**config.mk**
```make
export PLATFORM = asap7
export DESIGN_NAME = risc_ctrl_sequencer
export DESIGN_NICKNAME = d
export VERILOG_FILES = /design/src/rtl/risc_pkg.sv /design/src/rtl/risc_opclass_decode.sv /design/src/rtl/risc_ctrl_sequencer.sv
export SDC_FILE = /design/constraint.sdc
export NUM_CORES = 1
export LEC_CHECK = 0
export BUFFER_PORTS_ARGS = -buffer_cell BUFx2_ASAP7_75t_R
export CAP_MARGIN = 30
export CORE_UTILIZATION = 51
export CORNER = TC
export DETAILED_ROUTE_END_ITERATION = 10
export PLACE_DENSITY = 0.81
export SYNTH_ARGS = -nofsm -noshare
export SYNTH_HDL_FRONTEND = slang
export SYNTH_SLANG_ARGS = --single-unit
export TNS_END_PERCENT = 5
```
**constraint.sdc**
```tcl
# times in ps, capacitances in fF
create_clock -name clk -period 300 [get_ports clk]
set_input_delay 45 -clock clk [delete_from_list [all_inputs] [get_ports clk]]
set_output_delay 45 -clock clk [all_outputs]
set_load 2 [all_outputs]
```
**src/rtl/risc_pkg.sv**
```systemverilog
// Shared encodings for the RISC control sequencer: opcodes, FSM states and
// opcode classes. Later pipeline/hazard logic imports the same constants.
package risc_pkg;

  // 6-bit opcode set (IR[31:26])
  localparam logic [5:0] OP_NOP   = 6'd0;
  localparam logic [5:0] OP_ADD   = 6'd1;
  localparam logic [5:0] OP_SUB   = 6'd2;
  localparam logic [5:0] OP_STORE = 6'd3;
  localparam logic [5:0] OP_LOAD  = 6'd4;
  localparam logic [5:0] OP_MOVE  = 6'd5;
  localparam logic [5:0] OP_SGE   = 6'd6;
  localparam logic [5:0] OP_SLE   = 6'd7;
  localparam logic [5:0] OP_SGT   = 6'd8;
  localparam logic [5:0] OP_SLT   = 6'd9;
  localparam logic [5:0] OP_SEQ   = 6'd10;
  localparam logic [5:0] OP_SNE   = 6'd11;
  localparam logic [5:0] OP_AND   = 6'd12;
  localparam logic [5:0] OP_OR    = 6'd13;
  localparam logic [5:0] OP_XOR   = 6'd14;
  localparam logic [5:0] OP_NOT   = 6'd15;
  localparam logic [5:0] OP_MOVEI = 6'd16;
  localparam logic [5:0] OP_SLI   = 6'd17;
  localparam logic [5:0] OP_SRI   = 6'd18;
  localparam logic [5:0] OP_ADDI  = 6'd19;
  localparam logic [5:0] OP_SUBI  = 6'd20;
  localparam logic [5:0] OP_JUMP  = 6'd21;
  localparam logic [5:0] OP_BRA   = 6'd22;
  localparam logic [5:0] OP_ADDF  = 6'd23;
  localparam logic [5:0] OP_MULF  = 6'd24;

  // FSM state encoding
  localparam logic [2:0] FETCH     = 3'd0;
  localparam logic [2:0] DECODE    = 3'd1;
  localparam logic [2:0] EXECUTE   = 3'd2;
  localparam logic [2:0] MEM       = 3'd3;
  localparam logic [2:0] FPU_WAIT  = 3'd4;
  localparam logic [2:0] WRITEBACK = 3'd5;

  // Opcode class encoding
  localparam logic [2:0] NOP_C = 3'd0;
  localparam logic [2:0] ALU_C = 3'd1;
  localparam logic [2:0] LD_C  = 3'd2;
  localparam logic [2:0] ST_C  = 3'd3;
  localparam logic [2:0] JMP_C = 3'd4;
  localparam logic [2:0] BRA_C = 3'd5;
  localparam logic [2:0] FPU_C = 3'd6;
  localparam logic [2:0] ILL_C = 3'd7;

endpackage

```
**src/rtl/risc_opclass_decode.sv**
```systemverilog
// Combinational opcode -> class decoder. Kept separate so hazard logic can
// reuse exactly the same classification as the control sequencer.
module risc_opclass_decode
  import risc_pkg::*;
(
  input  logic [5:0] opcode,
  output logic [2:0] op_class
);

  // Map each opcode to its class; anything above MULF is illegal
  always_comb begin
    op_class = ILL_C;
    case (opcode)
      OP_NOP:           op_class = NOP_C;
      OP_STORE:         op_class = ST_C;
      OP_LOAD:          op_class = LD_C;
      OP_JUMP:          op_class = JMP_C;
      OP_BRA:           op_class = BRA_C;
      OP_ADDF, OP_MULF: op_class = FPU_C;
      // remaining codes up to SUBI are ALU ops (0, 3, 4 matched above)
      default:          if (opcode <= OP_SUBI) op_class = ALU_C;
    endcase
  end

endmodule

```
**src/rtl/risc_ctrl_sequencer.sv**
```systemverilog
// Multi-cycle control FSM for the RISC core. Produces single-cycle strobes
// for the register file, data memory, FPU and PC, counts retired
// instructions and flags illegal opcodes / FPU timeouts (sticky err).
//
// Handshakes: fetch_req/fetch_ack and mem_req/mem_ack are valid/ready
// pairs -- the request is held high until the cycle in which the ack is
// seen, and the transfer happens in exactly that cycle. fpu_start is a
// one-cycle launch; fpu_done is sampled every FPU_WAIT cycle.
module risc_ctrl_sequencer #(
  parameter int RET_W       = 16,
  parameter int FPU_TIMEOUT = 64
) (
  input  logic             clk,
  input  logic             rst_n,
  input  logic             run,
  output logic             fetch_req,
  input  logic             fetch_ack,
  output logic             ir_load,
  input  logic [5:0]       opcode,
  input  logic             cond_true,
  output logic             register_we,
  output logic             data_we,
  output logic             mem_req,
  input  logic             mem_ack,
  output logic             fpu_start,
  input  logic             fpu_done,
  output logic             pc_inc,
  output logic             pc_load,
  output logic [RET_W-1:0] retired,
  output logic             err
);
  import risc_pkg::*;

  // last FPU_WAIT timer value before abort
  localparam logic [7:0] TMO_LAST = 8'(FPU_TIMEOUT - 1);

  logic [2:0]       state_q, state_d;
  logic [2:0]       class_q, class_d;
  logic [7:0]       timer_q, timer_d;
  logic [RET_W-1:0] retired_q, retired_d;
  logic             err_q, err_d;
  logic             retire;
  logic             fetch_go;
  logic [2:0]       dec_class;

  risc_opclass_decode u_decode (
    .opcode   (opcode),
    .op_class (dec_class)
  );

  // fetch request is masked while reset is held so nothing is issued
  assign fetch_go = run & rst_n;

  // Next-state, strobe decode and counter/error updates
  always_comb begin
    state_d     = state_q;
    class_d     = class_q;
    timer_d     = timer_q;
    err_d       = err_q;
    retire      = 1'b0;
    fetch_req   = 1'b0;
    ir_load     = 1'b0;
    register_we = 1'b0;
    data_we     = 1'b0;
    mem_req     = 1'b0;
    fpu_start   = 1'b0;
    pc_inc      = 1'b0;
    pc_load     = 1'b0;
    case (state_q)
      FETCH: begin
        fetch_req = fetch_go;
        ir_load   = fetch_go & fetch_ack;
        if (fetch_go && fetch_ack) state_d = DECODE;
      end
      DECODE: begin
        class_d = dec_class;
        case (dec_class)
          NOP_C: begin
            pc_inc  = 1'b1;
            retire  = 1'b1;
            state_d = FETCH;
          end
          ALU_C:       state_d = EXECUTE;
          LD_C, ST_C:  state_d = MEM;
          JMP_C: begin
            pc_load = 1'b1;
            retire  = 1'b1;
            state_d = FETCH;
          end
          BRA_C: begin
            pc_load = cond_true;
            pc_inc  = ~cond_true;
            retire  = 1'b1;
            state_d = FETCH;
          end
          FPU_C: begin
            fpu_start = 1'b1;
            timer_d   = 8'd0;
            state_d   = FPU_WAIT;
          end
          default: begin
            err_d   = 1'b1;
            pc_inc  = 1'b1;
            state_d = FETCH;
          end
        endcase
      end
      EXECUTE: state_d = WRITEBACK;
      MEM: begin
        mem_req = 1'b1;
        data_we = (class_q == ST_C);
        if (mem_ack) begin
          if (class_q == ST_C) begin
            pc_inc  = 1'b1;
            retire  = 1'b1;
            state_d = FETCH;
          end else begin
            state_d = WRITEBACK;
          end
        end
      end
      FPU_WAIT: begin
        timer_d = timer_q + 8'd1;
        // a done arriving in the timeout cycle still completes normally
        if (fpu_done) begin
          state_d = WRITEBACK;
        end else if (timer_q == TMO_LAST) begin
          err_d   = 1'b1;
          pc_inc  = 1'b1;
          state_d = FETCH;
        end
      end
      WRITEBACK: begin
        register_we = 1'b1;
        pc_inc      = 1'b1;
        retire      = 1'b1;
        state_d     = FETCH;
      end
      default: state_d = FETCH;
    endcase
    retired_d = retire ? retired_q + 1'b1 : retired_q;
  end

  // State and bookkeeping registers
  always_ff @(posedge clk or negedge rst_n) begin
    if (!rst_n) begin
      state_q   <= FETCH;
      class_q   <= NOP_C;
      timer_q   <= 8'd0;
      retired_q <= '0;
      err_q     <= 1'b0;
    end else begin
      state_q   <= state_d;
      class_q   <= class_d;
      timer_q   <= timer_d;
      retired_q <= retired_d;
      err_q     <= err_d;
    end
  end

  assign retired = retired_q;
  assign err     = err_q;

endmodule
```
**asap7_excerpts/config.mk**
```make
# Excerpt of asap7/config.mk
# The design's config.mk overrides what is set with ?=.
export DONT_USE_CELLS          = *x1p*_ASAP7* *xp*_ASAP7*
export DONT_USE_CELLS          += SDF* ICG*
export IO_PLACER_H             ?= M4
export IO_PLACER_V             ?= M5
export PLACE_DENSITY ?= 0.60
export MIN_ROUTING_LAYER       ?= M2
export MIN_CLK_ROUTING_LAYER   ?= M4
export MAX_ROUTING_LAYER       ?= M7
```
**asap7_excerpts/tech.lef**
```lef
# Excerpt of asap7/lef/asap7_tech_1x_201209.lef
LAYER M2
  TYPE ROUTING ;
  DIRECTION HORIZONTAL ;
  WIDTH 0.018 ;
  PITCH 0.045 0.036 ;
END M2
LAYER M3
  TYPE ROUTING ;
  DIRECTION VERTICAL ;
  PITCH 0.036 ;
  WIDTH 0.018 ;
END M3
LAYER M4
  TYPE ROUTING ;
  DIRECTION HORIZONTAL ;
  PITCH 0.048 ;
  WIDTH 0.024 ;
END M4
LAYER M5
  TYPE ROUTING ;
  DIRECTION VERTICAL ;
  PITCH 0.048 ;
  WIDTH 0.024 ;
END M5
LAYER M6
  TYPE ROUTING ;
  DIRECTION HORIZONTAL ;
  PITCH 0.064 ;
  WIDTH 0.032 ;
END M6
LAYER M7
  TYPE ROUTING ;
  DIRECTION VERTICAL ;
  PITCH 0.064 ;
  WIDTH 0.032 ;
  TYPE ROUTING ;
  DIRECTION VERTICAL ;
END M7
# Excerpt of asap7/lef/asap7sc7p5t_28_R_1x_220121a.lef
SITE asap7sc7p5t
  CLASS CORE ;
  SIZE 0.054 BY 0.270 ;
END asap7sc7p5t
```
**asap7_excerpts/setRC.tcl**
```tcl
# Excerpt of asap7/setRC.tcl
# Resistance in kohm and capacitance in fF, per um of wire. Final timing uses extracted values instead.
set_layer_rc -layer M2 -resistance 4.62311E-02 -capacitance 1.84542E-01
set_layer_rc -layer M3 -resistance 3.63251E-02 -capacitance 1.53955E-01
set_layer_rc -layer M4 -resistance 2.03083E-02 -capacitance 1.89434E-01
set_layer_rc -layer M5 -resistance 1.93005E-02 -capacitance 1.71593E-01
set_layer_rc -layer M6 -resistance 1.18619E-02 -capacitance 1.76146E-01
set_layer_rc -layer M7 -resistance 1.25311E-02 -capacitance 1.47030E-01
set_wire_rc -signal -resistance 3.23151E-02 -capacitance 1.73323E-01
set_wire_rc -clock -resistance 5.13971E-02 -capacitance 1.44549E-01
```
**asap7_excerpts/cells.lib**
```liberty
/* Excerpt of the cell library that the flow read, with its values unchanged. Cells: for some kinds
   of gate, the type with the most instances after synthesis of run 1. It also covers part of the
   worst setup path after layout of run 1. Some of that path's arcs have their delay table, with
   only the index points near the path's slews and loads. Units and nominal conditions, the same in
   each file, are given once. Other cells, attributes and tables are omitted. */
/* asap7/lib/NLDM/asap7sc7p5t_INVBUF_RVT_TT_nldm_220122.lib.gz */
library (asap7sc7p5t_INVBUF_RVT_TT_nldm_211120) {
  delay_model : table_lookup;
  capacitive_load_unit (1,ff);
  leakage_power_unit : "1pW";
  time_unit : "1ps";
  voltage_unit : "1V";
  nom_temperature : 25;
  nom_voltage : 0.7;
  operating_conditions (PVT_0P7V_25C) {
    process : 1;
    temperature : 25;
    voltage : 0.7;
  }
  lu_table_template (delay_template_7x7_x1) {
    variable_1 : input_net_transition;
    variable_2 : total_output_net_capacitance;
  }
  cell (BUFx3_ASAP7_75t_R) {
    area : 0.08748;
    pin (Y) {
      direction : output;
      function : "A";
      timing () {
        related_pin : "A";
        timing_sense : positive_unate;
        timing_type : combinational;
        cell_rise (delay_template_7x7_x1) {
          index_1 ("10, 20");
          index_2 ("1.44, 2.88, 5.76");
          values ( \
            "17.108, 19.5031, 23.7218", \
            "20.3993, 22.7706, 26.961" \
          );
        }
      }
    }
    pin (A) {
      direction : input;
      capacitance : 0.62959;
    }
  }
  cell (INVx1_ASAP7_75t_R) {
    area : 0.04374;
    leakage_power () {
      value : 51.1588;
    }
    pin (Y) {
      direction : output;
      function : "!A";
    }
    pin (A) {
      direction : input;
      capacitance : 0.619928;
    }
  }
}
/* asap7/lib/NLDM/asap7sc7p5t_OA_RVT_TT_nldm_211120.lib.gz */
library (asap7sc7p5t_OA_RVT_TT_nldm_211120) {
  cell (OA21x2_ASAP7_75t_R) {
    area : 0.10206;
    leakage_power () {
      value : 177.822;
    }
    pin (Y) {
      direction : output;
      function : "(A1 * B) + (A2 * B)";
    }
    pin (A1) {
      direction : input;
      capacitance : 0.554684;
    }
    pin (A2) {
      direction : input;
      capacitance : 0.584891;
    }
    pin (B) {
      direction : input;
      capacitance : 0.572654;
    }
  }
}
/* asap7/lib/NLDM/asap7sc7p5t_SEQ_RVT_TT_nldm_220123.lib */
library (asap7sc7p5t_SEQ_RVT_TT_nldm_220123) {
  lu_table_template (delay_template_7x7) {
    variable_1 : input_net_transition;
    variable_2 : total_output_net_capacitance;
  }
  cell (DFFASRHQNx1_ASAP7_75t_R) {
    area : 0.37908;
    leakage_power () {
      value : 288.555;
    }
    pin (QN) {
      direction : output;
      function : "IQN";
      timing () {
        related_pin : "CLK";
        timing_sense : non_unate;
        timing_type : rising_edge;
        cell_fall (delay_template_7x7) {
          index_1 ("20, 40");
          index_2 ("0.72, 1.44, 2.88, 5.76");
          values ( \
            "57.3852, 63.2169, 72.3062, 85.7377", \
            "63.0432, 68.8819, 77.9739, 91.4094" \
          );
        }
      }
    }
    pin (CLK) {
      direction : input;
      capacitance : 0.462899;
    }
    pin (D) {
      direction : input;
      capacitance : 0.561679;
    }
    pin (RESETN) {
      direction : input;
      capacitance : 0.73979;
    }
    pin (SETN) {
      direction : input;
      capacitance : 1.07945;
    }
    ff (IQN,IQNN) {
      clear : "!SETN";
      clocked_on : "CLK";
      next_state : "!D";
      preset : "!RESETN";
    }
  }
}
/* asap7/lib/NLDM/asap7sc7p5t_SIMPLE_RVT_TT_nldm_211120.lib.gz */
library (asap7sc7p5t_SIMPLE_RVT_TT_nldm_211120) {
  lu_table_template (delay_template_7x7_x1) {
    variable_1 : input_net_transition;
    variable_2 : total_output_net_capacitance;
  }
  cell (NAND2x1_ASAP7_75t_R) {
    area : 0.08748;
    pin (Y) {
      direction : output;
      function : "(!A) + (!B)";
      timing () {
        related_pin : "B";
        timing_sense : negative_unate;
        timing_type : combinational;
        cell_rise (delay_template_7x7_x1) {
          index_1 ("10, 20, 40, 80");
          index_2 ("0.72, 1.44");
          values ( \
            "10.162, 13.1686", \
            "13.3084, 16.7799", \
            "17.7759, 22.5123", \
            "24.1527, 30.6965" \
          );
        }
      }
    }
    pin (A) {
      direction : input;
      capacitance : 0.990183;
    }
    pin (B) {
      direction : input;
      capacitance : 0.990331;
    }
  }
  cell (OR3x1_ASAP7_75t_R) {
    area : 0.08748;
    leakage_power () {
      value : 98.7865;
    }
    pin (Y) {
      direction : output;
      function : "(A) + (B) + (C)";
      timing () {
        related_pin : "A";
        timing_sense : positive_unate;
        timing_type : combinational;
        cell_fall (delay_template_7x7_x1) {
          index_1 ("10, 20, 40, 80");
          index_2 ("1.44, 2.88");
          values ( \
            "30.3813, 36.3023", \
            "33.2429, 39.1567", \
            "38.7962, 44.7739", \
            "47.0516, 53.1983" \
          );
        }
      }
      timing () {
        related_pin : "B";
        timing_sense : positive_unate;
        timing_type : combinational;
        cell_rise (delay_template_7x7_x1) {
          index_1 ("10, 20");
          index_2 ("0.72, 1.44");
          values ( \
            "15.564, 18.6326", \
            "18.5964, 21.6863" \
          );
        }
      }
    }
    pin (A) {
      direction : input;
      capacitance : 0.591509;
    }
    pin (B) {
      direction : input;
      capacitance : 0.553062;
    }
    pin (C) {
      direction : input;
      capacitance : 0.553348;
    }
  }
  cell (OR4x1_ASAP7_75t_R) {
    area : 0.10206;
    pin (Y) {
      direction : output;
      function : "(A) + (B) + (C) + (D)";
      timing () {
        related_pin : "D";
        timing_sense : positive_unate;
        timing_type : combinational;
        cell_fall (delay_template_7x7_x1) {
          index_1 ("20, 40, 80");
          index_2 ("1.44, 2.88, 5.76");
          values ( \
            "43.6281, 50.2253, 61.2706", \
            "47.0284, 53.5922, 64.6341", \
            "52.0525, 58.8766, 70.0989" \
          );
        }
      }
    }
    pin (A) {
      direction : input;
      capacitance : 0.596175;
    }
    pin (B) {
      direction : input;
      capacitance : 0.551855;
    }
    pin (C) {
      direction : input;
      capacitance : 0.547777;
    }
    pin (D) {
      direction : input;
      capacitance : 0.567232;
    }
  }
  cell (OR5x1_ASAP7_75t_R) {
    area : 0.11664;
    pin (Y) {
      direction : output;
      function : "(A) + (B) + (C) + (D) + (E)";
      timing () {
        related_pin : "B";
        timing_sense : positive_unate;
        timing_type : combinational;
        cell_fall (delay_template_7x7_x1) {
          index_1 ("10, 20, 40");
          index_2 ("0.72, 1.44, 2.88");
          values ( \
            "41.3453, 45.8883, 53.1285", \
            "43.4673, 48.015, 55.2629", \
            "47.8563, 52.3407, 59.5825" \
          );
        }
      }
    }
    pin (A) {
      direction : input;
      capacitance : 0.516661;
    }
    pin (B) {
      direction : input;
      capacitance : 0.469667;
    }
    pin (C) {
      direction : input;
      capacitance : 0.468006;
    }
    pin (D) {
      direction : input;
      capacitance : 0.468636;
    }
    pin (E) {
      direction : input;
      capacitance : 0.505944;
    }
  }
}
```
After elaboration in Yosys (flattened, before gate mapping)
Cells that the tools add are included.
W data, S select, Z words.
{"block": "word_totals", "register_bits": 31, "input_bits": 13, "out_inout_bits": 25, "elab_cells": 82}
{"block": "op_classes", "n_addsub": 2, "order_cmp": 1, "eq_ne": 26, "mux": 32, "bitwise": 3, "reduce_logical": 13}
{"cell": "$eq A6 B5 Y1 const B", "count": 4}
{"cell": "$mux W3", "count": 6}
{"cell": "$pmux W3 S6", "count": 1}
{"cell": "$add A16 B1 Y16 const B", "count": 1}
{"cell": "$mux W1", "count": 16}
{"cell": "$pmux W8 S2", "count": 1}
{"cell": "$eq A3 B2 Y1 const B", "count": 5}
{"cell": "$eq A3 B3 Y1 const B", "count": 5}
{"cell": "$pmux W3 S5", "count": 1}
{"cell": "$ne A2 B2 Y1 const B", "count": 6}
{"cell": "$pmux W3 S3", "count": 1}
{"cell": "$add A8 B1 Y8 const B", "count": 1}
{"cell": "$eq A8 B6 Y1 const B", "count": 1}
{"cell": "$mux W8", "count": 1}
{"cell": "$reduce_or A7 Y1", "count": 1}
{"cell": "$eq A3 B1 Y1 const B", "count": 2}
{"cell": "$eq A6 B2 Y1 const B", "count": 1}
{"cell": "$eq A6 B3 Y1 const B", "count": 1}
{"cell": "$le A6 B5 Y1 const B", "count": 1}
{"cell": "$logic_not A3 Y1", "count": 2}
{"cell": "$logic_not A6 Y1", "count": 1}
{"cell": "$pmux W1 S2", "count": 3}
{"cell": "$reduce_or A5 Y1", "count": 1}
{"cell": "$pmux W1 S4", "count": 1}
{"cell": "other kinds (11)", "count": 13}

Depth between registers and ports, before layout
Gate-level depths: netlist of run 1.
{"block": "depth", "word_depth": 7, "ltp_mapped": 8, "mapped_depth_nobuf": 6}

Hierarchy
Synthesis of run 1 repeated with hierarchy kept, for this count alone.
{"block": "unflattened", "cells_unflattened": 198, "area_unflattened_um2": 27.206}
{"mod": "risc_ctrl_sequencer", "n_inst": 1, "cells_each": 180, "area_each_um2": 25.661, "seq_area_each_um2": 11.751}
{"mod": "risc_opclass_decode", "n_inst": 1, "cells_each": 18, "area_each_um2": 1.545, "seq_area_each_um2": 0.000}

Worst setup path after synthesis of run 1
No wires, ideal clock.
{"block": "synth_path", "path_type": "flip-flop to flip-flop", "startpoint": "reg state_q[0]", "endpoint": "reg retired_q[9], in the netlist retired[9]", "arrival_ps": 282.4, "path_slack_ps": -9.1, "path_stages_with_launch": 7, "synth_period_minus_slack_ps": 309.1, "cell_sequence": "DFFASRHQNx1 > INVx1 > AND5x1 > AOI21x1 > AO211x2 > OR5x1 > XNOR2x1"}
{"block": "synth_via", "elab_chain_len": 2, "elab_cells_between_ends": 4, "cone_classes": "eq/ne: 3; mux: 1"}
{"element": "start: declaration", "line_no": "risc_ctrl_sequencer.sv:37", "rtl": "logic [2:0] state_q, state_d;"}
{"element": "start signal: assignment", "line_no": "risc_ctrl_sequencer.sv:153", "rtl": "state_q <= state_d;"}
{"element": "$eq A3 B3 Y1, or another cell as far along", "line_no": "risc_ctrl_sequencer.sv:69", "rtl": "case (state_q)"}
{"element": "$pmux W1 S3 (*)", "line_no": "risc_ctrl_sequencer.sv:69"}
{"element": "end signal: assignment", "line_no": "risc_ctrl_sequencer.sv:156", "rtl": "retired_q <= retired_d;"}
{"element": "end: declaration", "line_no": "risc_ctrl_sequencer.sv:40", "rtl": "logic [RET_W-1:0] retired_q, retired_d;"}
Mark *: on every way between the ends. The rest lies on a longest branch, timed or not.
A chain may end at the register's enable or synchronous reset.

Worst setup path after layout of run 1
{"block": "layout_path", "startpoint": "reg timer_q[3]", "endpoint": "out pc_inc"}
{"block": "layout_via", "elab_chain_len": 4}
{"element": "start: declaration", "line_no": "risc_ctrl_sequencer.sv:39", "rtl": "logic [7:0] timer_q, timer_d;"}
{"element": "start signal: assignment", "line_no": "risc_ctrl_sequencer.sv:155", "rtl": "timer_q <= timer_d;"}
{"element": "$eq A8 B6 Y1", "line_no": "risc_ctrl_sequencer.sv:127", "rtl": "end else if (timer_q == TMO_LAST) begin"}
{"element": "$mux W1", "line_no": "risc_ctrl_sequencer.sv:127"}
{"element": "$mux W1", "line_no": "risc_ctrl_sequencer.sv:125", "rtl": "if (fpu_done) begin"}
{"element": "$pmux W1 S4", "line_no": "risc_ctrl_sequencer.sv:69"}
{"element": "end: declaration", "line_no": "risc_ctrl_sequencer.sv:27", "rtl": "output logic pc_inc,"}
Every way passes these cells.

The excerpt's cells in the synthesized netlist of run 1
{"cell": "INVx1", "count": 37, "total_area_um2": 1.618}
{"cell": "DFFASRHQNx1", "count": 31, "total_area_um2": 11.751}
{"cell": "OR3x1", "count": 13, "total_area_um2": 1.137}
{"cell": "OA21x2", "count": 12, "total_area_um2": 1.225}
{"cell": "NAND2x1", "count": 10, "total_area_um2": 0.875}
{"cell": "OR4x1", "count": 8, "total_area_um2": 0.816}
{"cell": "OR5x1", "count": 5, "total_area_um2": 0.583}
{"cell": "other types (23)", "count": 102, "total_area_um2": 11.416}
{"cell": "total", "count": 218, "total_area_um2": 29.422}

Cell delays on the worst setup path of the routed design of run 1
Loads are pin plus wire capacitance. Wire resistance can move a delay away from a plain table lookup.
{"block": "layout_launch", "path_type": "flip-flop to output port", "launch_clk_at_ps": 50.3}
{"cell": "DFFASRHQNx1", "arc": "CLK->QN", "edges": "rise->fall", "input_wire_delay_ps": 0.0, "in_slew_ps": 29.9, "fanout": 2, "load_cap_fF": 1.49, "arc_delay_ps": 66.3, "out_arrival_ps": 116.5}
{"cell": "OR4x1", "arc": "D->Y", "edges": "fall->fall", "input_wire_delay_ps": 0.2, "in_slew_ps": 28.1, "fanout": 5, "load_cap_fF": 3.37, "arc_delay_ps": 53.3, "out_arrival_ps": 170.0}
{"cell": "OR5x1", "arc": "B->Y", "edges": "fall->fall", "input_wire_delay_ps": 0.5, "in_slew_ps": 33.2, "fanout": 2, "load_cap_fF": 1.67, "arc_delay_ps": 51.9, "out_arrival_ps": 222.4}
{"cell": "OR3x1", "arc": "A->Y", "edges": "fall->fall", "input_wire_delay_ps": 0.2, "in_slew_ps": 23.7, "fanout": 2, "load_cap_fF": 2.33, "arc_delay_ps": 37.8, "out_arrival_ps": 260.4}
{"cell": "NAND2x1", "arc": "B->Y", "edges": "fall->rise", "input_wire_delay_ps": 0.3, "in_slew_ps": 23.4, "fanout": 1, "load_cap_fF": 0.62, "arc_delay_ps": 13.6, "out_arrival_ps": 274.3}
{"cell": "OR3x1", "arc": "B->Y", "edges": "rise->rise", "input_wire_delay_ps": 0.0, "in_slew_ps": 13.4, "fanout": 1, "load_cap_fF": 0.80, "arc_delay_ps": 16.9, "out_arrival_ps": 291.2}
{"cell": "BUFx3", "arc": "A->Y", "edges": "rise->rise", "input_wire_delay_ps": 0.1, "in_slew_ps": 10.6, "fanout": 1, "load_cap_fF": 2.39, "arc_delay_ps": 18.7, "out_arrival_ps": 310.0}
{"block": "layout_capture", "arrival_ps": 310.4, "t_required_ps": 255.0, "path_slack_ps": -55.4}

==> results of run 1 <==
[routing by layer]
metal	global-route usage, %	part of all wire (%)	routed length, µm	up-vias
M4	2.05	7.2	39	29
M1	-	-	-	887
M2	16.8	35	191	1197
M7	0	0	0	-
M3	16.8	53	289	117
M5	3.00	4.2	23	0
M6	0	0	0	0
[worst max-delay path: stages, from the launching register on]
cell         delay [ps]
DFFASRHQNx1          66
OR4x1                53
OR5x1                52
OR3x1                38
NAND2x1              14
OR3x1                17
BUFx3                19
[cells in the mapped netlist]
library cell | count | area share [%]
BUFx6f | 2 | 0.99
OA21x2 | 12 | 4.2
AND3x1 | 11 | 3.3
NAND3x1 | 1 | 0.55
OA22x2 | 1 | 0.50
AND4x1 | 1 | 0.35
OR4x2 | 5 | 2.0
OR4x1 | 8 | 2.8
XNOR2x1 | 7 | 4.2
XNOR2x2 | 9 | 4.9
INVx1 | 37 | 5.5
AO211x2 | 1 | 0.79
DFFASRHQNx1 | 31 | 40
TIEHIx1 | 1 | 0.15
OA211x2 | 6 | 2.4
BUFx2 | 3 | 0.74
AND5x1 | 2 | 0.79
AO21x1 | 11 | 3.3
AOI21x1 | 4 | 1.6
NOR3x1 | 2 | 1.1
OAI22x1 | 1 | 0.50
OR2x2 | 9 | 2.7
NAND2x1 | 10 | 3.0
AO32x1 | 1 | 0.40
NOR2x1 | 10 | 3.0
OAI21x1 | 3 | 1.2
OR5x1 | 5 | 2.0
AOI211x1 | 1 | 0.59
OR3x1 | 13 | 3.9
AND2x2 | 10 | 3.0
[final timing paths]
check,start,endpoint,slack (ps),depth (start not counted)
max,timer_q[3],pc_inc,-55,6
min,rst_n,retired[0],23,2
max reg2reg,timer_q[3],state_q[2],7,7
min reg2reg,err,err,72,2
max in group asynchronous,rst_n,retired[13],249,2
min in group clk,mem_ack,state_q[1],27,3
[layout make-up]
| cell class | count | area [µm²] |
|---|---|---|
| Fill cell | 297 | 16.9 |
| Inverter | 37 | 1.66 |
| Tie cell | 31 | 1.36 |
| Timing Repair Buffer | 63 | 5.12 |
| Multi-Input combinational cell | 144 | 16.0 |
| Clock buffer | 8 | 0.714 |
| Sequential cell | 31 | 11.8 |
| Tap cell | 54 | 1.57 |
[flip-flops by register name, indices dropped and copies added, names as in the netlist]
register and count:
class_q 3, err 1, retired 16, state_q 3, timer_q 8
[power groups by stage]
stage	sequential (mW)	combinational, mW	clock [mW]
2_1_floorplan	0.198	0.191	0
3_3_place_gp	0.194	0.266	0
3_5_place_dp	0.195	0.267	0
4_1_cts	0.192	0.279	0.0791
5_1_grt	0.196	0.295	0.0819
6_report	0.193	0.281	0.0780
[what timing repair did]
| action | 4_1_cts | 5_1_grt |
|---|---|---|
| cloned | 0 | 0 |
| setup buffers | 0 | 1 |
| pin swaps | 4 | 5 |
| gates resized for setup | 9 | 2 |
| setup endpoints to repair | 4 | 7 |
[logic make-up (layout without fill, tap and decap cells)]
group / Yosys count / in the layout
and+or+nand+nor: 87 / 87
DFF: 31 / 31
buffers and inverters: 42 / 108
xor gates and xnor gates: 16 / 16
AOI/OAI and AO/OA: 41 / 41
other: 1 / 31
==> results.yml, run 1 <==
outcome:
  status: "finished, violations left"
  violations: "setup timing"
power_and_ir_drop:
  power_density_nw_per_um2: 14500
  p_comb_share_pct: 51.0
  netSwitchingFraction_pct: 38.7
  p_int_uw: 338
  p_clk_share_pct: 14.1
  irDropWorstVdd_mv: 3.01
  p_leak_nw: 30.9
  power.total_uw: 552
  switchingPower_uw: 213
  power_frac_seq_pct: 34.9
timing:
  hold_ws_ps: 22.6
  worst_slack_ps: -55.4
  max_clock_freq_mhz: 2810
  slew_violations: 0
  final.period_utilization_pct: 118
  setup_viol: 2
  tightest_slew_ps: 93.4
  slew_headroom_pct: 70.8
  finalCriticalPeriod_ps: 355
  setup_tns_ps: -79.4
  rsz0062_at_grt: "yes"
  fin_skew_ps: 4.67
  hold_viol: 0
min_path:
  hold_class: "in2async"
synth:
  seq_area_frac_synth_pct: 39.9
  avgSynthCellArea_um2: 0.135
  yosys_warnings: 1
  yosys.cell_types.count: 30
  synth-simple-area-share_pct: 28.2
  synth.cell_area_um2: 29.4
  synth-xor-area-share_pct: 9.07
  synth_compound_area_share_pct: 15.4
  synth_cells: 218
  synth_comb_area_leader: "simple AND/OR/NAND/NOR gates"
  ys_ff_latch: 31
  synthAdderAreaFrac_pct: 0
route:
  drc_errors: 0
  vias: 2230
  avgViaCountPerCell: 6.06
  antenna_left: 0
  drt_first_pass_iters: 2
  drt_iter0_drc: 53
  post_drt_wl_per_cell_um: 1.48
  drt-total-wl_um: 544
worst_setup_path:
  crit_type: "reg2out"
  end_kind: "primary output"
  crit_required_ps: 255
  cp_data_arrival_time_ps: 310
  critPathLaunchType: "register"
  crit_fanout: 5
clock_tree:
  clock_latency_ps: 50
  h-tree-depth: 2
  cts_buffers: 5
  clockRootBuffer: "BUFx2"
  clockBufferDepth: 2
  cts-hold-fix-buffers: 0
  cts.sinks: 31
  clk_pin_slew_ps: 30
  cts_tree: "built"
final_layout:
  final_cell_mix: "42 x BUFx2, 34 x INVx1, 31 x DFFASRHQNx1, 31 x TIEHIx1, 26 x BUFx3"
  finish.instance_area_um2: 38.2
  antennaDiodeCount: 0
  nNetsFinal: 326
  layout-drive-gt1-share_pct: 42.0
  utilization_pct: 69.3
  fin_cells: 368
  final_common_cell: "BUFx2"
  area_delta_synth_final_pct: 29.7
place:
  place_hpwl_um: 439
  gp_congestion: 0.531
  numPortBuffers: 37
  placement.cell_area_um2: 36.7
  place.detailed.instances: 359
  pre_cts_ws_ps: -24.2
grt:
  grt_pass1_vias: 2156
  grt_usage_pct: 7.93
  grt-ovfl-total: 0
  grt_max_degree: 32
  grt_pass1_wl_um: 929
die:
  die_h_um: 9.60
  dieArea_um2: 92.1
  start_util_pct: 53.4
  core_area_um2: 55.1
  row_count: 27
  io_pins: 38
  fp.dieW_um: 9.60
job:
  drv_cap: 0
No activity file was read; power rests on OpenSTA's default activity.
==> run 2: changes to the inputs <==
==> constraint.sdc (replaced) <==
# times in ps, capacitances in fF
create_clock -name clk -period 300 [get_ports clk]
set_input_delay 15 -clock clk [delete_from_list [all_inputs] [get_ports clk]]
set_output_delay 15 -clock clk [all_outputs]
set_load 2 [all_outputs]
==> results.yml, run 2 (synthesized netlist as in run 1, its figures left out) <==
outcome:
  violations: "setup timing"
  status: "finished, violations left"
route:
  antenna_left: 0
  post_drt_wl_per_cell_um: 1.49
  drc_errors: 0
  drt-total-wl_um: 547
  vias: 2250
  drt_iter0_drc: 40
  drt_first_pass_iters: 3
  avgViaCountPerCell: 6.13
die:
  core_area_um2: 55.1
  dieArea_um2: 92.1
  start_util_pct: 53.4
  io_pins: 38
  row_count: 27
  die_h_um: 9.60
  fp.dieW_um: 9.60
min_path:
  hold_end: "class_q[0]"
  min_from: "opcode[5]"
  hold_class: "in2reg"
  hold_path_depth: 3
grt:
  grt_pass1_vias: 2119
  grt-ovfl-total: 0
  grt_usage_pct: 7.84
  grt_max_degree: 29
  grt_pass1_wl_um: 917
power_and_ir_drop:
  power_frac_seq_pct: 33.8
  irDropWorstVdd_mv: 4.10
  power.total_uw: 564
  p_clk_share_pct: 14.7
  netSwitchingFraction_pct: 38.0
  p_int_uw: 350
  p_comb_share_pct: 51.5
  switchingPower_uw: 214
  power_density_nw_per_um2: 15000
  p_leak_nw: 30.1
worst_setup_path:
  critPathLaunchType: "register"
  max_stage_delay_ps: 69
  cp_data_arrival_time_ps: 301
  r2r_cells: 8
  cp_common_cell: "OR3x1"
  critPathTopFamily: "simple AND/OR/NAND/NOR gates"
  crit_chain: "OR4x1 -> OR5x1 -> OR3x1 -> NAND2x1 -> OR3x1 -> BUFx3"
  cp-startpoint: "timer_q[1]"
  rr_endpoint: "retired[15]"
  crit_buf_inv: 1
  crit_fanout: 2
  r2r_start: "state_q[2]"
  reg2reg_slack_ps: 3
  end_kind: "primary output"
  crit_type: "reg2out"
  cp_slowest_cell: "DFFASRHQNx1"
  crit_required_ps: 285
timing:
  finalCriticalPeriod_ps: 316
  setup_viol: 1
  slew_violations: 0
  hold_ws_ps: 0.755
  worst_slack_ps: -15.8
  hold_viol: 0
  tightest_slew_ps: 86.7
  rsz0062_at_grt: "yes"
  final.period_utilization_pct: 105
  max_clock_freq_mhz: 3170
  fin_skew_ps: 5.52
  slew_headroom_pct: 72.9
place:
  placement.cell_area_um2: 35.9
  numPortBuffers: 37
  place_hpwl_um: 420
  gp_congestion: 0.549
clock_tree:
  clock_latency_ps: 52
  clockRootBuffer: "BUFx2"
  cts_tree: "built"
  cts_buffers: 5
  clockBufferDepth: 2
  cts.sinks: 31
  h-tree-depth: 2
  clk_pin_slew_ps: 32
final_layout:
  finish.instance_area_um2: 37.7
  multi_input_area_um2: 15.7
  nNetsFinal: 326
  final_cell_mix: "45 x BUFx2, 34 x INVx1, 31 x DFFASRHQNx1, 31 x TIEHIx1, 22 x BUFx3"
  largest_reg_flops: 16
  final_common_cell: "BUFx2"
  antennaDiodeCount: 0
  area_delta_synth_final_pct: 28.2
  n_fill_cell: 297
  layout.area.seq_um2: 11.8
  layout-drive-gt1-share_pct: 40.9
job:
  drv_cap: 0
run 2: cell count changes in the layout (fill, tap and decap cells not counted):
cell     previous run  this run
NAND3x1             0         1
BUFx3              26        22
BUFx6f              2         0
NOR2x2              1         0
BUFx4f              0         1
AND3x4              1         0
BUFx2              42        45
BUFx8               0         1
NAND3x2             1         0
NOR2x1              9        10
AND3x1             10        11
run 2: worst reg2reg max path, stage by stage, from the launching register on:
cell and delay (ps):
DFFASRHQNx1 67, BUFx3 23, INVx2 9, OR3x2 38, BUFx4f 24, OR4x1 38, OAI22x1 24, AND3x1 32
XNOR2x2 24
run 2: metal layers:
metal / global-route usage (%) / wire, µm
M2: 16.9 / 196
M3: 15.9 / 273
M4: 2.01 / 49
M5: 3.57 / 27
M6: 0 / 0
M7: 0 / 0
run 2: worst max path at each step:
stage	cells after the start	end	slack [ps]
finish	6	pc_inc	-16
global route	6	pc_inc	-25
CTS	7	pc_inc	-15
detailed placement	6	retired[9]	11
global placement	6	retired[9]	16
floorplan	6	retired[9]	2
run 2: through the flow:
stage | setup slack, ps | cells | setup TNS [ps] | utilization (%)
floorplan | 2.21 | 248 | 0 | -
global placement | 16.4 | 347 | 0 | 65.1
detailed placement | 10.9 | 347 | 0 | 65.1
CTS | -14.9 | 365 | -14.9 | 68.1
global route | -24.9 | 367 | -36.0 | 68.5
finish | -15.8 | 367 | -15.8 | 68.5
run 2: layout make-up:
cell class | instances | area share, %
Sequential cell | 31 | 31.1
Multi-Input combinational cell | 144 | 41.6
Clock buffer | 7 | 1.97
Tie cell | 31 | 3.59
Inverter | 37 | 4.40
Tap cell | 54 | 4.17
Timing Repair Buffer | 63 | 13.1
run 2: power groups by stage:
stage / Sequential [mW] / Clock [mW] / Combinational, mW
5_1_grt: 0.193 / 0.0873 / 0.303
4_1_cts: 0.190 / 0.0837 / 0.286
3_3_place_gp: 0.195 / 0 / 0.264
3_5_place_dp: 0.196 / 0 / 0.265
2_1_floorplan: 0.199 / 0 / 0.193
6_report: 0.191 / 0.0831 / 0.291
run 2: what timing repair did:
item	in CTS	in global routing
hold endpoints to repair	21	0
endpoints found under the setup margin	1	3
pin swaps	4	3
setup buffers	7	2
gates cloned	0	0
hold buffers	4	0
gates resized for setup	1	1
==> run 3: changes to the inputs <==
- CORE_ASPECT_RATIO: unset -> 0.6
==> results.yml, run 3 (synthesized netlist as in run 1, its figures left out) <==
power_and_ir_drop:
  netSwitchingFraction_pct: 38.9
  p_leak_nw: 29.9
  switchingPower_uw: 218
  power_density_nw_per_um2: 15000
  irDropWorstVdd_mv: 6.09
  p_comb_share_pct: 50.1
  p_int_uw: 343
  p_clk_share_pct: 15.6
  power_frac_seq_pct: 34.2
clock_tree:
  cts_tree: "built"
  h-tree-depth: 2
  clock_latency_ps: 52
  clockBufferDepth: 2
  clockRootBuffer: "BUFx2"
  cts.sinks: 31
  clk_pin_slew_ps: 30
  cts_buffers: 5
worst_setup_path:
  crit_fanout: 6
  crit_type: "reg2out"
  crit_required_ps: 285
  reg2reg_slack_ps: 8
  r2r_start: "timer_q[3]"
  end_kind: "primary output"
  critPathLaunchType: "register"
  cp_data_arrival_time_ps: 297
  r2r_cells: 7
  rr_endpoint: "state_q[2]"
route:
  drc_errors: 0
  avgViaCountPerCell: 6.48
  vias: 2301
  drt-total-wl_um: 597
  post_drt_wl_per_cell_um: 1.68
  drt_iter0_drc: 65
  drt_first_pass_iters: 3
  antenna_left: 0
final_layout:
  area_delta_synth_final_pct: 26.9
  layout-drive-gt1-share_pct: 40.9
  nNetsFinal: 325
  antennaDiodeCount: 0
  n_fill_cell: 315
  final_common_cell: "BUFx2"
  final_cell_mix: "45 x BUFx2, 34 x INVx1, 31 x DFFASRHQNx1, 31 x TIEHIx1, 22 x BUFx3"
  fin_cells: 355
  finish.instance_area_um2: 37.3
  largest_reg_flops: 16
timing:
  setup_tns_ps: -11.9
  slew_violations: 0
  slew_headroom_pct: 74.3
  rsz0062_at_grt: "yes"
  setup_viol: 1
  hold_ws_ps: 1.32
  tightest_slew_ps: 82.2
  finalCriticalPeriod_ps: 312
  fin_skew_ps: 4.85
  final.period_utilization_pct: 104
  max_clock_freq_mhz: 3210
  worst_slack_ps: -11.9
  hold_viol: 0
grt:
  grt_usage_pct: 8.37
  grt_pass1_vias: 2221
  grt_pass1_wl_um: 999
  grt_max_degree: 27
  grt-ovfl-total: 0
die:
  core_area_um2: 55.4
  start_util_pct: 53.1
  fp.dieW_um: 11.8
  io_pins: 38
  die_h_um: 7.88
  row_count: 21
  dieArea_um2: 93.1
place:
  place_hpwl_um: 457
  placement.cell_area_um2: 35.9
  place.detailed.instances: 339
  pre_cts_ws_ps: 6.98
  numPortBuffers: 37
  gp_congestion: 0.512
min_path:
  min_from: "opcode[5]"
  hold_end: "class_q[0]"
  hold_path_depth: 3
  hold_class: "in2reg"
job:
  drv_cap: 0
outcome:
  violations: "setup timing"
  status: "finished, violations left"
## run 3: cell count changes in the layout (fill, tap and decap cells not counted)
cell    before  now
BUFx4f       1    0
INVx3        0    1
## run 3: worst max-delay path by stage
| stage | cells past startpoint | slack [ps] | start | end |
|---|---|---|---|---|
| 2_1_floorplan | 6 | 2 | state_q[2] | retired[9] |
| 3_3_place_gp | 7 | 12 | opcode[1] | retired[9] |
| 6_report | 7 | -12 | state_q[0] | pc_inc |
| 3_5_place_dp | 7 | 7 | opcode[1] | retired[9] |
| 5_1_grt | 6 | -22 | timer_q[2] | pc_inc |
| 4_1_cts | 6 | -13 | timer_q[3] | pc_inc |
## run 3: power by group through the flow
stage	logic, mW	clock network [mW]	registers (mW)
3_3_place_gp	0.267	0	0.196
5_1_grt	0.294	0.0909	0.195
2_1_floorplan	0.193	0	0.199
6_report	0.281	0.0877	0.192
4_1_cts	0.281	0.0881	0.192
3_5_place_dp	0.270	0	0.196
## run 3: area by class of cell
| type | count | area, µm² | share of cell area, % |
|---|---|---|---|
| clock buffer | 7 | 0.744 | 1.99 |
| tap | 42 | 1.22 | 3.28 |
| sequential | 31 | 11.8 | 31.5 |
| clock inverter | 1 | 0.0729 | 0.195 |
| tie | 31 | 1.36 | 3.63 |
| multi-input combinational | 144 | 15.7 | 42.0 |
| timing repair buffer | 62 | 4.84 | 13.0 |
| inverter | 37 | 1.66 | 4.45 |
## run 3: worst max-delay path, stage by stage, from the launching register on
cell and delay (ps):
DFFASRHQNx1 74, INVx2 22, AND3x1 23, BUFx3 22, OA21x2 19, OA211x2 35
OR3x1 29, BUFx3 20
## run 3: repair_timing
item | 4_1_cts | 5_1_grt
setup buffers | 4 | 0
endpoints found under the setup margin | 1 | 1
resized for setup | 1 | 0
cloned | 0 | 0
hold buffers | 4 | 0
pin swaps | 3 | 0
endpoints found under the hold margin | 6 | 0
## run 3: layer usage
| layer | wire length (µm) | track usage [%] |
|---|---|---|
| M2 | 238 | 20.3 |
| M3 | 267 | 15.7 |
| M4 | 73 | 2.98 |
| M5 | 17 | 2.09 |
| M6 | 0 | 0 |
| M7 | 0 | 0 |
## run 3: metrics by stage
| stage | total power [mW] | util, % |
|---|---|---|
| 6_report | 0.561 | 67.4 |
| 5_1_grt | 0.580 | 67.4 |
| 4_1_cts | 0.561 | 67.4 |
| 3_5_place_dp | 0.466 | 64.7 |
| 3_3_place_gp | 0.463 | 64.7 |
| 2_1_floorplan | 0.392 | - |
